===== config.mk =====
export PLATFORM = ihp-sg13g2
export DESIGN_NAME = pr_bridge
export DESIGN_NICKNAME = d
export VERILOG_FILES = /design/src/rtl/pr_bridge.sv
export SDC_FILE = /design/constraint.sdc
export NUM_CORES = 1
export LEC_CHECK = 0
export BUFFER_PORTS_ARGS = -buffer_cell sg13g2_buf_2
export CAP_MARGIN = 20
export CORE_MARGIN = 25
export CORE_UTILIZATION = 46
export CTS_CLUSTER_DIAMETER = 120
export DETAILED_ROUTE_END_ITERATION = 10
export GPL_ROUTABILITY_DRIVEN = 0
export PLACE_DENSITY = 0.82
export SETUP_SLACK_MARGIN = 0.5
export SYNTH_ARGS = -nofsm -noshare
export SYNTH_HDL_FRONTEND = slang
export SYNTH_SLANG_ARGS = --single-unit

===== constraint.sdc =====
create_clock -name clk -period 1.5 [get_ports clk]
set_input_delay 0.15 -clock clk [delete_from_list [all_inputs] [get_ports clk]]
set_output_delay 0.15 -clock clk [all_outputs]
set_load 0.01 [all_outputs]

===== src/rtl/pr_bridge.sv =====
// pr_bridge: processor-port bridge between the multi-cycle MIPS core and up to six devices.
// Decodes each request, holds it until ready or timeout, and synchronises device interrupts.
module pr_bridge #(
    parameter int              NDEV          = 4,
    parameter logic [31:0]     BASE          = 32'h0000_7F00,
    parameter int              DEV_SPAN_LOG2 = 4,
    parameter int              TIMEOUT       = 15,
    parameter logic [NDEV-1:0] IRQ_EDGE      = '0
) (
    input  logic                     clk,
    input  logic                     rst,
    input  logic                     PrReq,
    input  logic                     PrWe,
    input  logic [29:0]              PrAddr,
    input  logic [31:0]              PrWD,
    input  logic [3:0]               BE,
    output logic [31:0]              PrRD,
    output logic                     PrAck,
    output logic                     PrErr,
    output logic [NDEV-1:0]          DevSel,
    output logic [DEV_SPAN_LOG2-3:0] DevAddr,
    output logic [31:0]              DevWD,
    output logic [3:0]               DevBE,
    output logic                     DevWe,
    input  logic [NDEV*32-1:0]       DevRD,
    input  logic [NDEV-1:0]          DevRdy,
    input  logic [NDEV-1:0]          DevIrq,
    output logic [5:0]               HWInt
);

    typedef enum logic [1:0] {IDLE, ACCESS, RESP} state_e;

    state_e                   state_q, state_d;
    logic [2:0]               idx_q, idx_d;
    logic [7:0]               cnt_q, cnt_d;
    logic [31:0]              rd_q, rd_d;
    logic                     ack_q, ack_d;
    logic                     err_q, err_d;
    logic [NDEV-1:0]          sel_q, sel_d;
    logic [DEV_SPAN_LOG2-3:0] addr_q, addr_d;
    logic [31:0]              wd_q, wd_d;
    logic [3:0]               be_q, be_d;
    logic                     we_q, we_d;

    logic [31:0]              byteAddr;
    logic [31:0]              offset;
    logic [31:0]              slot;
    logic                     hit;
    logic [NDEV-1:0]          reqSel;
    logic                     selRdy;
    logic [31:0]              selRd;

    logic [NDEV-1:0]          sync1_q, sync2_q, syncPrev_q;
    logic [NDEV-1:0]          edgePend_q, edgePend_d;
    logic [NDEV-1:0]          clrVec;
    logic [NDEV-1:0]          pend;
    logic [5:0]               hwInt_q, hwInt_d;

    // Address decode of the incoming request and mux of the latched device's ready/data.
    always_comb begin
        byteAddr = {PrAddr, 2'b00};
        offset   = byteAddr - BASE;
        slot     = offset >> DEV_SPAN_LOG2;
        hit      = (byteAddr >= BASE) && (slot < 32'(NDEV));
        reqSel   = '0;
        selRdy   = 1'b0;
        selRd    = '0;
        for (int i = 0; i < NDEV; i++) begin
            if (slot == 32'(i)) begin
                reqSel[i] = 1'b1;
            end
            if (idx_q == 3'(i)) begin
                selRdy = DevRdy[i];
                selRd  = DevRD[32*i +: 32];
            end
        end
    end

    always_comb begin
        state_d = state_q;
        idx_d   = idx_q;
        cnt_d   = cnt_q;
        rd_d    = rd_q;
        ack_d   = 1'b0;
        err_d   = 1'b0;
        sel_d   = sel_q;
        addr_d  = addr_q;
        wd_d    = wd_q;
        be_d    = be_q;
        we_d    = we_q;
        case (state_q)
            IDLE: begin
                if (PrReq) begin
                    if (hit) begin
                        state_d = ACCESS;
                        idx_d   = slot[2:0];
                        cnt_d   = '0;
                        sel_d   = reqSel;
                        addr_d  = byteAddr[DEV_SPAN_LOG2-1:2];
                        wd_d    = PrWD;
                        be_d    = BE;
                        we_d    = PrWe;
                    end else begin
                        state_d = RESP;
                        ack_d   = 1'b1;
                        err_d   = 1'b1;
                        rd_d    = '0;
                        sel_d   = '0;
                        we_d    = 1'b0;
                    end
                end
            end
            ACCESS: begin
                // Ready wins over a timeout landing in the same cycle.
                if (selRdy) begin
                    state_d = RESP;
                    ack_d   = 1'b1;
                    rd_d    = we_q ? 32'd0 : selRd;
                    sel_d   = '0;
                    we_d    = 1'b0;
                end else if (cnt_q == 8'(TIMEOUT - 1)) begin
                    state_d = RESP;
                    ack_d   = 1'b1;
                    err_d   = 1'b1;
                    rd_d    = '0;
                    sel_d   = '0;
                    we_d    = 1'b0;
                end else begin
                    cnt_d = cnt_q + 8'd1;
                end
            end
            RESP: begin
                state_d = IDLE;
            end
            default: begin
                state_d = IDLE;
            end
        endcase
    end

    always_ff @(posedge clk or negedge rst) begin
        if (!rst) begin
            state_q <= IDLE;
            idx_q   <= '0;
            cnt_q   <= '0;
            rd_q    <= '0;
            ack_q   <= 1'b0;
            err_q   <= 1'b0;
            sel_q   <= '0;
            addr_q  <= '0;
            wd_q    <= '0;
            be_q    <= '0;
            we_q    <= 1'b0;
        end else begin
            state_q <= state_d;
            idx_q   <= idx_d;
            cnt_q   <= cnt_d;
            rd_q    <= rd_d;
            ack_q   <= ack_d;
            err_q   <= err_d;
            sel_q   <= sel_d;
            addr_q  <= addr_d;
            wd_q    <= wd_d;
            be_q    <= be_d;
            we_q    <= we_d;
        end
    end

    // Edge-mode pending bits clear when a successful access to that device responds; a new edge wins.
    always_comb begin
        clrVec     = '0;
        edgePend_d = '0;
        pend       = '0;
        hwInt_d    = '0;
        for (int i = 0; i < NDEV; i++) begin
            clrVec[i]     = (state_q == RESP) && !err_q && (idx_q == 3'(i));
            edgePend_d[i] = (sync2_q[i] & ~syncPrev_q[i]) | (edgePend_q[i] & ~clrVec[i]);
            pend[i]       = IRQ_EDGE[i] ? edgePend_q[i] : sync2_q[i];
            hwInt_d[i]    = pend[i];
        end
    end

    always_ff @(posedge clk or negedge rst) begin
        if (!rst) begin
            sync1_q    <= '0;
            sync2_q    <= '0;
            syncPrev_q <= '0;
            edgePend_q <= '0;
            hwInt_q    <= '0;
        end else begin
            sync1_q    <= DevIrq;
            sync2_q    <= sync1_q;
            syncPrev_q <= sync2_q;
            edgePend_q <= edgePend_d;
            hwInt_q    <= hwInt_d;
        end
    end

    assign PrRD    = rd_q;
    assign PrAck   = ack_q;
    assign PrErr   = err_q;
    assign DevSel  = sel_q;
    assign DevAddr = addr_q;
    assign DevWD   = wd_q;
    assign DevBE   = be_q;
    assign DevWe   = we_q;
    assign HWInt   = hwInt_q;

endmodule


Yosys cells after proc, flatten, opt, wreduce, memory -nomap -nowiden

Cells that the tools add are included.

Register bits after elaboration: 102
Output and inout bits: 83
Logic and storage cells: 87

Add/subtract/negate cells: 2
Order comparisons: 2
Equality and inequality tests: 14
Mux-type cells: 45
Reduce and logical (&&, ||, !) cells: 10

Operator list:

| operator                                                                       | count |
|---|---|
| 32-bit two-way mux                                                             | 9 |
| 32-bit one-hot mux with 2 select lines                                         | 1 |
| 28-bit by 2-bit equality test with 1-bit output (second input constant)        | 2 |
| 32-bit by 15-bit >= comparator with 1-bit output (second input constant)       | 1 |
| 32-bit logical NOT                                                             | 1 |
| 8-bit two-way mux                                                              | 4 |
| 32-bit by 15-bit subtractor with 32-bit output (second input constant)         | 1 |
| 28-bit by 1-bit equality test with 1-bit output (second input constant)        | 1 |
| 28-bit by 3-bit less-than comparator with 1-bit output (second input constant) | 1 |
| 1-bit two-way mux                                                              | 17 |
| 4-bit two-way mux                                                              | 4 |
| 8-bit one-hot mux with 2 select lines                                          | 1 |
| 2-bit != test (second input constant)                                          | 5 |
| 8-bit by 1-bit adder with 8-bit output (second input constant)                 | 1 |
| 8-bit by 4-bit equality test with 1-bit output (second input constant)         | 1 |
| 2-bit two-way mux                                                              | 4 |
| 4-bit one-hot mux with 2 select lines                                          | 1 |
| 3-bit by 2-bit equality test with 1-bit output (second input constant)         | 2 |
| 1-bit one-hot mux with 2 select lines                                          | 3 |
| 3-bit AND reduction                                                            | 2 |
| 5-bit AND reduction                                                            | 1 |
| 2-bit one-hot mux with 2 select lines                                          | 1 |
| 4-bit AND reduction                                                            | 1 |
| 3-bit by 1-bit equality test with 1-bit output (second input constant)         | 1 |
| 7 further kinds                                                                | 7 |

Logic depth before layout (Yosys ltp)

Gate-level depths: netlist of the first run.

Word-level depth: 8
Gate-level depth with buffers: 7
Mapped depth without buffers: 5

Worst setup path before layout of the first run

OpenSTA, ideal clock, no wires.

Path type: reg-to-reg
Start point: register idx_q[1]
End point: register rd_q[10] (netlist: PrRD[10])
Library setup time: 0.117 ns
Arrival: 1.091 ns
Data required time: 1.383 ns
Path slack: 0.292 ns
Cell stages (with the launch flop): 8
Buffers on the path: 2
Path through: dfrbpq_1 -> mux4_1 -> nor2b_1 -> nor3_1 -> nand3b_1 -> buf_8 -> buf_8 -> a21o_1

Longest elaborated chain between the ends: 8
Elaborated cells between the ends (all ways): 17

RTL lines:

| what                                   | RTL line | source |
|---|---|---|
| from (decl)                            | 34       | `logic [2:0] idx_q, idx_d;` |
| from (signal assigned)                 | 156      | `idx_q <= idx_d;` |
| 3-bit logical NOT                      | n/a      |  |
| 32-bit two-way mux (4 in series)       | 72       | `if (idx_q == 3'(i)) begin` |
| 32-bit two-way mux                     | 118      | `rd_d = we_q ? 32'd0 : selRd;` |
| 32-bit two-way mux                     | 115      | `if (selRdy) begin` |
| 32-bit one-hot mux with 2 select lines | 91       | `case (state_q)` |
| to (signal assigned)                   | 158      | `rd_q <= rd_d;` |
| to (decl)                              | 36       | `logic [31:0] rd_q, rd_d;` |

Several ways; a longest one is shown, not always the timed one.
A chain may end at the register's enable or synchronous reset.

Worst setup path in the final report of the first run

Start point: register idx_q[1]
End point: register rd_q[27] (netlist: PrRD[27])

The elaborated chain is that of the path after synthesis.

==> results of run 1 <==
## logic make-up (layout without fill, tap and decap cells)
group,after synthesis,in the layout,synth area share (%)
AO/OA/AOI/OAI,150,150,19.1
buffers and inverters,48,469,4.99
flip-flops,102,102,59.3
multiplexers,39,39,8.63
other,1,2,0.0861
AND/OR/NAND/NOR,68,68,7.90
## cells in the final DEF, fill, tap and decap left out, types with 3 or more instances in the layout
master	instances
buf_2	301
dfrbpq_1	96
a22oi_1	69
buf_1	52
dlygate4sd3_1	42
mux2_1	38
a21o_1	36
buf_8	30
a21oi_1	28
inv_1	27
a21oi_2	13
nor2_1	9
nor3_1	9
buf_4	9
nand2_1	8
buf_16	8
nor3_2	6
dfrbpq_2	6
nand3_1	5
or4_1	4
nor4_2	4
o21ai_1	4
and2_1	4
nor2b_1	3
## critical path, cell delays in order (launching register included)
cell      delay, ns
dfrbpq_2       0.19
mux4_1         0.20
nor2b_2        0.15
nand3_1        0.10
buf_4          0.12
buf_1          0.10
a21oi_1        0.11
a21o_1         0.10
## power by group through the flow
stage	clock (mW)	sequential, mW	combinational (mW)
2_1_floorplan	0	3.71	0.0574
3_3_place_gp	0	3.71	0.289
3_5_place_dp	0	3.71	0.299
4_1_cts	1.57	3.67	0.373
5_1_grt	1.66	3.67	0.417
6_report	1.55	3.67	0.393
## synthesized netlist by cell type (3+ instances only)
| cell | count |
|---|---|
| o21ai_1 | 4 |
| nor2_1 | 9 |
| buf_2 | 3 |
| nor3_1 | 13 |
| or4_1 | 4 |
| nand2_1 | 9 |
| dfrbpq_1 | 102 |
| a21oi_1 | 41 |
| nand3_1 | 5 |
| buf_1 | 22 |
| a21o_1 | 36 |
| buf_8 | 6 |
| nor4_1 | 5 |
| nor2b_1 | 4 |
| and2_1 | 6 |
| a22oi_1 | 69 |
| mux2_1 | 38 |
| inv_1 | 17 |
## metrics by stage
step	hold slack (ns)	utilization, %	cells	setup slack (ns)
6_report	0.0270	74.6	830	0.321
5_1_grt	0.00875	74.6	830	0.228
2_1_floorplan	0.182	-	409	0.339
3_3_place_gp	0.184	63.6	730	0.0990
4_1_cts	0.00230	72.7	820	0.279
3_5_place_dp	0.184	63.6	730	0.0453
## routing by layer
layer	wire length (um)	global-route usage, %
Metal5	34	0
Metal2	13400	24.4
Metal3	14700	18.6
Metal4	1040	0.276
## layout make-up
type	count	area, um2
Sequential cell	102	5010
Timing Repair Buffer	420	4570
Fill cell	673	4530
Multi-Input combinational cell	257	3160
Clock buffer	22	428
Inverter	17	92.5
Clock inverter	10	54.4
Tie cell	2	14.5
## worst paths after layout
path / slack [ns] / end / from
worst max-delay path: 0.32 / PrRD[27] / idx_q[1]
min in group asynchronous: 0.04 / PrRD[0] / rst
worst min register to register: 0.19 / HWInt[0] / pend[0]
worst max register to register: 0.32 / PrRD[27] / idx_q[1]
worst min-delay path: 0.03 / DevBE[3] / BE[3]
max in group asynchronous: 0.92 / DevWD[28] / rst
## state kept, by name, summed over array words and instances (netlist names), 3 cells and up
| register | flops |
|---|---|
| DevWD | 32 |
| PrRD | 32 |
| cnt_q | 8 |
| DevBE | 4 |
| DevSel | 4 |
| HWInt | 4 |
| pend | 4 |
| sync1_q | 4 |
| idx_q | 3 |
## timing repair
| item | in CTS | in global routing |
|---|---|---|
| hold buffers | 38 | 4 |
| pin swaps | 19 | 1 |
| gates resized for setup | 43 | 32 |
| endpoints found under the hold margin | 38 | 4 |
| setup buffers | 20 | 6 |
| endpoints found under the setup margin | 89 | 89 |
==> reports/qor.yml, run 1 <==
min_path:
  hp-class: "primary input to flop"
  whs_path_depth: 2
run:
  maxCapViolations: 0
critical_path:
  end_kind: "flop"
  worstRegToRegCells: 7
  cp_data_arrival_time_ns: 1.40
  worstPathRequired_ns: 1.72
  crit_fanout: 7
  cp-start-kind: "flop"
  worst-setup-path-type: "flop to flop"
timing:
  slew_headroom_pct: 90.4
  rsz0062_at_grt: "yes"
  setup_viol: 0
  fin_crit_ns: 1.18
  max_freq_mhz: 849
  slew_viol_final: 0
  drv_fanout: 1
  tightest_slew_ns: 0.240
  skew_ns: 0.00635
  tns_ns: 0
  hold_viol_final: 0
  fin_crit_sh_pct: 78.6
logic_synthesis:
  synth_area_um2: 8440
  ys_ff_latch: 102
  synth-seq-area-share_pct: 59.3
  yosys.cell_types.count: 28
  yosys_warnings: 1
  synth_top_cell_by_area: "dfrbpq_1"
  synth_ff_type: "dfrbpq_1"
  synth_top_area_share_pct: 59.3
  ys_top_cells_by_area: "dfrbpq_1 (59%), a22oi_1 (8.9%), mux2_1 (8.2%)"
  syn_inst: 408
  avgSynthCellArea_um2: 20.7
final_layout:
  layout-drive-gt1-share_pct: 46.0
  final_area_um2: 13300
  diodes: 0
  area_growth_pct: 57.9
  nets: 1023
routing:
  firstDrtPassIters: 5
  finalWirelength_um: 29100
  avgRoutedWirePerCell_um: 35.1
  vias: 5070
  ant_nets: 0
  drt_iter0_drc: 499
  route.detailed.drc: 0
  vias_per_cell: 6.11
clock_tree:
  clk_transition_reported_paths_ns: 0.04
  cts_buffers: 17
  cts_tree: "built"
  cts_sinks: 102
  clock_path_buffers: 2
  clkLatencyLatePin_ns: 0.34
  root_buffer: "buf_4"
  h-tree-depth: 4
grt:
  grt_pass1_wl_um: 39800
  grt_pass1_vias: 5076
  grt_usage_pct: 10.7
  grt_max_degree: 17
  grt_overflow: 0
  antenna_found_initial: 0
placed_design:
  io_buffers: 286
  placed_area_um2: 11400
  dp_hpwl_um: 22600
die:
  die_y_um: 185
  design.core.area_um2: 17800
  start_util_pct: 47.3
  die_x_um: 185
  fp.dieArea_um2: 34400
  core.rowCount: 35
  tap_cells: 0
  io_pins: 289
pwr:
  pwr-share-clk_pct: 27.6
  intPower_mw: 4.76
  vdd_drop_max_mv: 13.2
  sw_frac_of_total_pct: 15.0
  p_sw_mw: 0.844
  pwr-share-comb_pct: 7.0
  p_leak_nw: 425
  power_mw: 5.61
  seqPwrFrac_pct: 65.4
  pwr_density_cell_nw_per_um2: 421
outcome:
  outcome: "finished, violations left"
  violations: "fanout limit"
Note: power is estimated with default switching activity, not from simulation.
==> inputs of run 2 (changes only) <==
- ABC_AREA: default -> 1
- CORE_UTILIZATION: 46 -> 47
- clock period: 1.5 -> 1.12 ns (I/O delays scaled with it)
==> run 2 against run 1 <==
  * The flow finishes with violations (fanout limit, setup timing)
  * Design area increased by 28%
  * Setup slack worse by 0.50 ns
  * Largest power group unchanged
  * Fmax fell by 9.5%
  * Final cell count is 41% higher
  * Largest cell class is now buffers
  * Die area rose by 3.8%
  * Via count increased by 45%
  * Power increased by 36%
  * Hold slack improved by 0.0020 ns
  * Critical path type unchanged
  * Clock-buffer cell count fell by 1
  * Sequential power is 29% higher
  * Register-to-register slack worse by 0.50 ns
  * Sequential share of layout area down 7.6 points
==> reports/qor.yml, run 2 <==
outcome:
  outcome: "finished, violations left"
  violations: "fanout limit, setup timing"
die:
  tap_cells: 0  # unchanged
  die_y_um: 189  # +1.9%
  design.core.area_um2: 18800  # +5.4%
  start_util_pct: 48.2  # +0.92 points
  die_x_um: 189  # +1.9%
  io_pins: 289  # unchanged
  core.rowCount: 36  # +2.9%
  fp.dieArea_um2: 35700  # +3.8%
grt:
  antenna_found_initial: 0  # unchanged
  grt_usage_pct: 13.3  # +2.6 points
  grt_overflow: 0  # unchanged
  grt_max_degree: 17  # unchanged
  grt_pass1_vias: 6501  # +28%
  grt_pass1_wl_um: 52900  # +33%
critical_path:
  slowest_delay_ns: 0.21  # about the same
  path_cells: "inv_4 -> nand3_1 -> o21ai_1 -> nor3_2 -> buf_1 -> a21oi_2 -> nand2_2 -> buf_8 -> buf_8 -> nand2_1 -> nand2_1"
  cp-start-kind: "flop"
  cp_data_arrival_time_ns: 1.51  # +0.11 ns
  worst-setup-path-type: "flop to flop"
  crit_fanout: 7  # unchanged
  end_kind: "flop"
  cp.buffers_inverters: 4  # +2
  critPathTopFamily: "simple AND/OR/NAND/NOR gates"
  worstPathRequired_ns: 1.33  # -0.39 ns
  slowest_stage: "dfrbpq_2"
logic_synthesis:
  ys_ff_latch: 102  # unchanged
  yosysMostFrequentCell: "nand2_1"
  ys_top_cells_by_count: "nand2_1 (169), dfrbpq_1 (102), nor2_1 (67)"
  synth_area_um2: 9060  # +7.5%
  yosys.cell_types.count: 23  # -18%
  synth_top_cell_by_area: "dfrbpq_1"
  syn_inst: 602  # +48%
  synth-seq-area-share_pct: 55.1  # -4.1 points
  ys_top_cells_by_area: "dfrbpq_1 (55%), nand2_1 (14%), a22oi_1 (7.7%)"
  avgSynthCellArea_um2: 15.1  # -27%
  yosys_warnings: 1  # unchanged
  synth_ff_type: "dfrbpq_1"
  synth_top_area_share_pct: 55.1  # -4.1 points
clock_tree:
  h-tree-depth: 4  # unchanged
  clkLatencyLatePin_ns: 0.34  # about the same
  cts_sinks: 102  # unchanged
  clock_path_buffers: 2  # unchanged
  root_buffer: "buf_4"
  cts_buffers: 17  # unchanged
  cts_tree: "built"
  clk_transition_reported_paths_ns: 0.04  # about the same
final_layout:
  final_area_um2: 17000  # +28%
  fin_cells: 1172  # +41%
  layout_common_cells: "buf_2 (265), buf_1 (166), nand2_1 (119)"
  fillers: 473  # -30%
  layout_commonest_cell: "buf_2"
  area_growth_pct: 87.6
  layout-drive-gt1-share_pct: 49.8  # +3.8 points
  diodes: 0  # unchanged
  nets: 1366  # +34%
placed_design:
  place_ws_ns: -0.269  # -0.314 ns
  io_buffers: 286  # unchanged
  placed_cells: 967  # +32%
  placed_area_um2: 12800  # +12%
  dp_hpwl_um: 24100  # +6.8%
routing:
  vias: 7349  # +45%
  drt_iter0_drc: 976  # +96%
  firstDrtPassIters: 7  # +2
  avgRoutedWirePerCell_um: 37.0  # +5.4%
  drt-metal2-wl_um: 22300  # +67%
  route.detailed.drc: 0  # unchanged
  ant_nets: 0  # unchanged
  wl_metal3_um: 16500  # +13%
  vias_per_cell: 6.27  # +2.7%
  route.metal4.wl_um: 4370  # +320%
  finalWirelength_um: 43300  # +49%
pwr:
  vdd_drop_max_mv: 20.7  # +57%
  pwr_density_cell_nw_per_um2: 449  # +6.6%
  p_leak_nw: 335  # -21%
timing:
  tns_ns: -5.13  # -5.13 ns
  skew_ns: 0.00597  # -0.000372 ns
  drv_fanout: 1  # unchanged
  tightest_slew_ns: 0.268  # +0.0277 ns
  rsz0062_at_grt: "yes"
  fin_crit_ns: 1.30  # +0.123 ns
  setup_viol: 48  # +48
  finalWorstSetupSlack_ns: -0.182  # -0.503 ns
  slew_headroom_pct: 89.3  # -1.1 points
  hold_viol_final: 0  # unchanged
  max_freq_mhz: 768  # -9.5%
  slew_viol_final: 0  # unchanged
  fin_crit_sh_pct: 116  # +38 points
run:
  maxCapViolations: 0  # unchanged
min_path:
  hp-class: "primary input to flop"
## run 2: cell types whose count changed after synthesis, sizes merged, moves of 6 or more
| cell | previous run | this run |
|---|---|---|
| nand3 | 5 | 26 |
| inv | 17 | 62 |
| nor2b | 4 | 10 |
| nand2 | 9 | 169 |
| mux2 | 38 | 0 |
| a21o | 36 | 0 |
| nor2 | 9 | 67 |
## run 2: final cells by class
| type | count | area [um2] | area share, % |
|---|---|---|---|
| sequential | 102 | 5090 | 30.0 |
| clock buffer | 21 | 421 | 2.48 |
| tie | 2 | 14.5 | 0.0854 |
| inverter | 62 | 376 | 2.21 |
| multi-input combinational | 406 | 3990 | 23.5 |
| clock inverter | 10 | 54.4 | 0.320 |
| timing repair buffer | 569 | 7050 | 41.5 |
## run 2: repair_timing
item	4_1_cts	5_1_grt
endpoints found under the setup margin	171	171
pin swaps	13	18
cloned	0	0
hold endpoints to repair	44	0
hold buffers	44	0
setup buffers	79	51
gates resized for setup	145	136
## run 2: per-layer routing
metal   share of wire, %  GRT usage, %
Metal2                52          36.3
Metal3                38          18.6
Metal4                10         0.272
Metal5              0.22             0
## run 2: cells by family (layout without fill, tap and decap cells)
kind of cell	after synthesis	in the layout	share of synthesized area, %
AO/OA/AOI/OAI	112	112	12.5
XOR/XNOR	1	1	0.160
buffers and inverters	93	662	7.13
flip-flops	102	102	55.1
other	1	2	0.0801
AND/OR/NAND/NOR	293	293	25.0
## run 2: worst paths after layout
kind	startpoint	endpoint	slack, ns	cells past startpoint
setup reg to reg	idx_q[2]	PrRD[4]	-0.18	11
min in group asynchronous	rst	HWInt[2]	0.04	1
hold / removal	PrAddr[2]	DevSel[2]	0.03	4
max in group asynchronous	rst	DevWD[28]	0.68	3
hold reg to reg	sync1_q[0]	pend[0]	0.19	0
setup / recovery	idx_q[2]	PrRD[4]	-0.18	11
## run 2: where the power goes
group	total (mW)	internal (mW)	switching, mW
clock network	2.19	1.15	1.05
logic	0.698	0.408	0.290
registers	4.74	4.73	0.00671
## run 2: worst reg2reg max path: cells and delay by family, from the launching register on
family,cells,stage delay (ns)
and+or+nand+nor,5,0.43
buffers and inverters,4,0.32
AOI/OAI and AO/OA,2,0.21
DFF,1,0.21
## run 2: per-stage QoR
step                power, mW  hold WS (ns)  util (%)
detailed placement       5.25         0.184      67.8
finish                   7.63        0.0290      90.4
global route             7.80        0.0238      90.4
floorplan                4.88         0.144         -
CTS                      7.43        0.0136      83.2
global placement         5.24         0.185      67.8
==> inputs of run 3 (changes only) <==
- SETUP_SLACK_MARGIN: 0.5 -> 0.2
==> run 3 against run 2 <==
  * Critical path depth is the same
  * Global-route usage shrank 1.4 points
  * Sequential share of layout area grew 2.7 points
  * Highest routed layer unchanged
  * Critical path type unchanged
  * The flow still finishes with violations (fanout limit, setup timing)
  * Die area is the same
  * Fmax grew 4.8%
  * Final cell count shrank 9.5%
  * Sequential power is essentially flat
  * Power shrank 1.7%
  * Setup slack gained 0.060 ns
==> reports/qor.yml, run 3 (synthesized netlist as in run 2, its figures left out) <==
outcome:
  outcome: "finished, violations left"
  violations: "fanout limit, setup timing"
clock_tree:
  root_buffer: "buf_4"
  cts_tree: "built"
  h-tree-depth: 4  # unchanged
  clock_path_buffers: 2  # unchanged
  cts_buffers: 17  # unchanged
  clkLatencyLatePin_ns: 0.34  # about the same
  clk_transition_reported_paths_ns: 0.04  # about the same
  cts_sinks: 102  # unchanged
routing:
  vias: 6195  # -16%
  firstDrtPassIters: 5  # -2
  drt_iter0_drc: 455  # -53%
  vias_per_cell: 5.84  # -6.9%
  wl_metal3_um: 11900  # -28%
  drt-metal2-wl_um: 19500  # -13%
  finalWirelength_um: 34200  # -21%
  route.metal4.wl_um: 2720  # -38%
  avgRoutedWirePerCell_um: 32.2  # -13%
  ant_nets: 0  # unchanged
  route.detailed.drc: 0  # unchanged
pwr:
  pwr_density_cell_nw_per_um2: 488  # +8.9%
  intPower_mw: 6.25  # -0.58%
  p_sw_mw: 1.25  # -7.0%
  pwr-share-clk_pct: 28.6  # about the same
  sw_frac_of_total_pct: 16.6  # -0.95 points
  seqPwrFrac_pct: 63.0  # +0.9 points
  power_mw: 7.50  # -1.7%
  p_leak_nw: 381  # +14%
  vdd_drop_max_mv: 24.7  # +19%
  pwr-share-comb_pct: 8.3  # -0.8 points
final_layout:
  fillers: 675  # +43%
  diodes: 0  # unchanged
  layout-drive-gt1-share_pct: 49.9  # about the same
  area_growth_pct: 69.4
  seq_area_um2: 5010  # -1.7%
  nets: 1254  # -8.2%
  final_util_pct: 81.6  # -8.8 points
  multiInputGateArea_um2: 4020  # +0.82%
  layout_commonest_cell: "buf_2"
  layout_common_cells: "buf_2 (302), nand2_1 (110), dfrbpq_1 (96)"
  final_area_um2: 15400  # -9.7%
timing:
  drv_fanout: 1  # unchanged
  rsz0062_at_grt: "yes"
  hold_viol_final: 0  # unchanged
  max_freq_mhz: 805  # +4.8%
  fin_crit_sh_pct: 111  # -5.3 points
  skew_ns: 0.00655  # +0.000571 ns
  finalWorstSetupSlack_ns: -0.122  # +0.0597 ns
  tightest_slew_ns: 0.256  # -0.0121 ns
  slew_viol_final: 0  # unchanged
  setup_viol: 47  # -2.1%
  slew_headroom_pct: 89.8  # +0.48 points
  fin_crit_ns: 1.24  # -0.0597 ns
placed_design:
  place_ws_ns: -0.146  # +0.123 ns
  dp_hpwl_um: 23500  # -2.4%
  io_buffers: 286  # unchanged
  placed_area_um2: 12700  # about the same
critical_path:
  worstPathRequired_ns: 1.34  # about the same
  cp-start-kind: "flop"
  crit_path_end: "PrRD[7]"
  worstRegToRegCells: 11  # unchanged
  r2r-start: "idx_q[2]"
  worst-setup-path-type: "flop to flop"
  crit_fanout: 7  # unchanged
  r2r_end: "PrRD[7]"
  path_cells: "inv_2 -> nand3_1 -> o21ai_1 -> nor3_2 -> buf_1 -> a21oi_2 -> nand2_2 -> buf_8 -> buf_8 -> nand2_1 -> nand2_1"
  end_kind: "flop"
  cp_data_arrival_time_ns: 1.46  # -0.05 ns
  r2r_slack_ns: -0.12  # +0.06 ns
  slowest_stage: "dfrbpq_2"
  slowest_delay_ns: 0.20  # about the same
  crit_start: "idx_q[2]"
grt:
  grt_pass1_wl_um: 47000  # -11%
  antenna_found_initial: 0  # unchanged
  grt_max_degree: 17  # unchanged
  grt_pass1_vias: 5973  # -8.1%
  grt_usage_pct: 11.8  # -1.4 points
  grt_overflow: 0  # unchanged
die:
  start_util_pct: 48.2  # unchanged
  io_pins: 289  # unchanged
  tap_cells: 0  # unchanged
  core.rowCount: 36  # unchanged
  fp.dieArea_um2: 35700  # unchanged
  design.core.area_um2: 18800  # unchanged
  die_y_um: 189  # unchanged
  die_x_um: 189  # unchanged
run:
  maxCapViolations: 0  # unchanged
min_path:
  hp-class: "primary input to flop"
run 3: changes by cell type in the layout (fill, tap and decap cells not counted), moves of 37 or more:
| cell | delta |
|---|---|
| dfrbpq_1 | +48 |
| buf_8 | -52 |
| buf_2 | +37 |
| dfrbpq_2 | -48 |
| buf_1 | -96 |
run 3: power by group through the flow:
stage	Combinational (mW)	Sequential (mW)	Clock, mW
after floorplan	0.103	4.78	0
after global placement	0.435	4.78	0
after detailed placement	0.442	4.78	0
after CTS	0.575	4.73	2.11
after global routing	0.665	4.72	2.28
final	0.625	4.73	2.15
run 3: final cells by class:
type	count	share of cell area (%)
timing repair buffer	457	35.6
sequential	102	32.6
multi-input combinational	406	26.2
clock buffer	22	2.79
inverter	62	2.38
clock inverter	10	0.355
tie	2	0.0946
run 3: stage by stage:
stage | setup TNS (ns) | std cells | hold slack, ns
global placement | -4.98 | 970 | 0.184
global route | -6.78 | 1061 | 0.0360
detailed placement | -7.35 | 970 | 0.184
floorplan | 0 | 603 | 0.144
finish | -3.31 | 1061 | 0.0472
CTS | -1.07 | 1056 | 0.0118
run 3: timing repair:
| action | CTS | global route |
|---|---|---|
| setup buffers | 10 | 4 |
| endpoints found under the setup margin | 90 | 90 |
| pin swaps | 34 | 28 |
| hold buffers | 44 | 1 |
| hold endpoints to repair | 45 | 1 |
| resized for setup | 114 | 56 |
run 3: worst min-delay path by stage:
stage | start | endpoint | slack, ns | cells after the start
final | PrReq | PrErr | 0.05 | 4
after global routing | PrReq | PrErr | 0.04 | 4
after detailed placement | pend[3] | HWInt[3] | 0.18 | 0
after CTS | PrWe | DevWe | 0.01 | 4
after global placement | sync1_q[3] | pend[3] | 0.18 | 0
after floorplan | DevIrq[0] | sync1_q[0] | 0.14 | 0
run 3: worst max-delay path: cells and delay by family, from the launching register on:
| kind | cells | cell delay, ns |
|---|---|---|
| AO/OA/AOI/OAI | 2 | 0.23 |
| AND/OR/NAND/NOR | 5 | 0.37 |
| buffers and inverters | 4 | 0.33 |
| flip-flops | 1 | 0.20 |
run 3: layer usage:
layer	up-vias	share of wire (%)	global-route usage [%]
Metal1	2965	-	-
Metal2	2906	57	33.8
Metal3	318	35	15.0
Metal4	6	8.0	0.891
Metal5	-	0.16	0
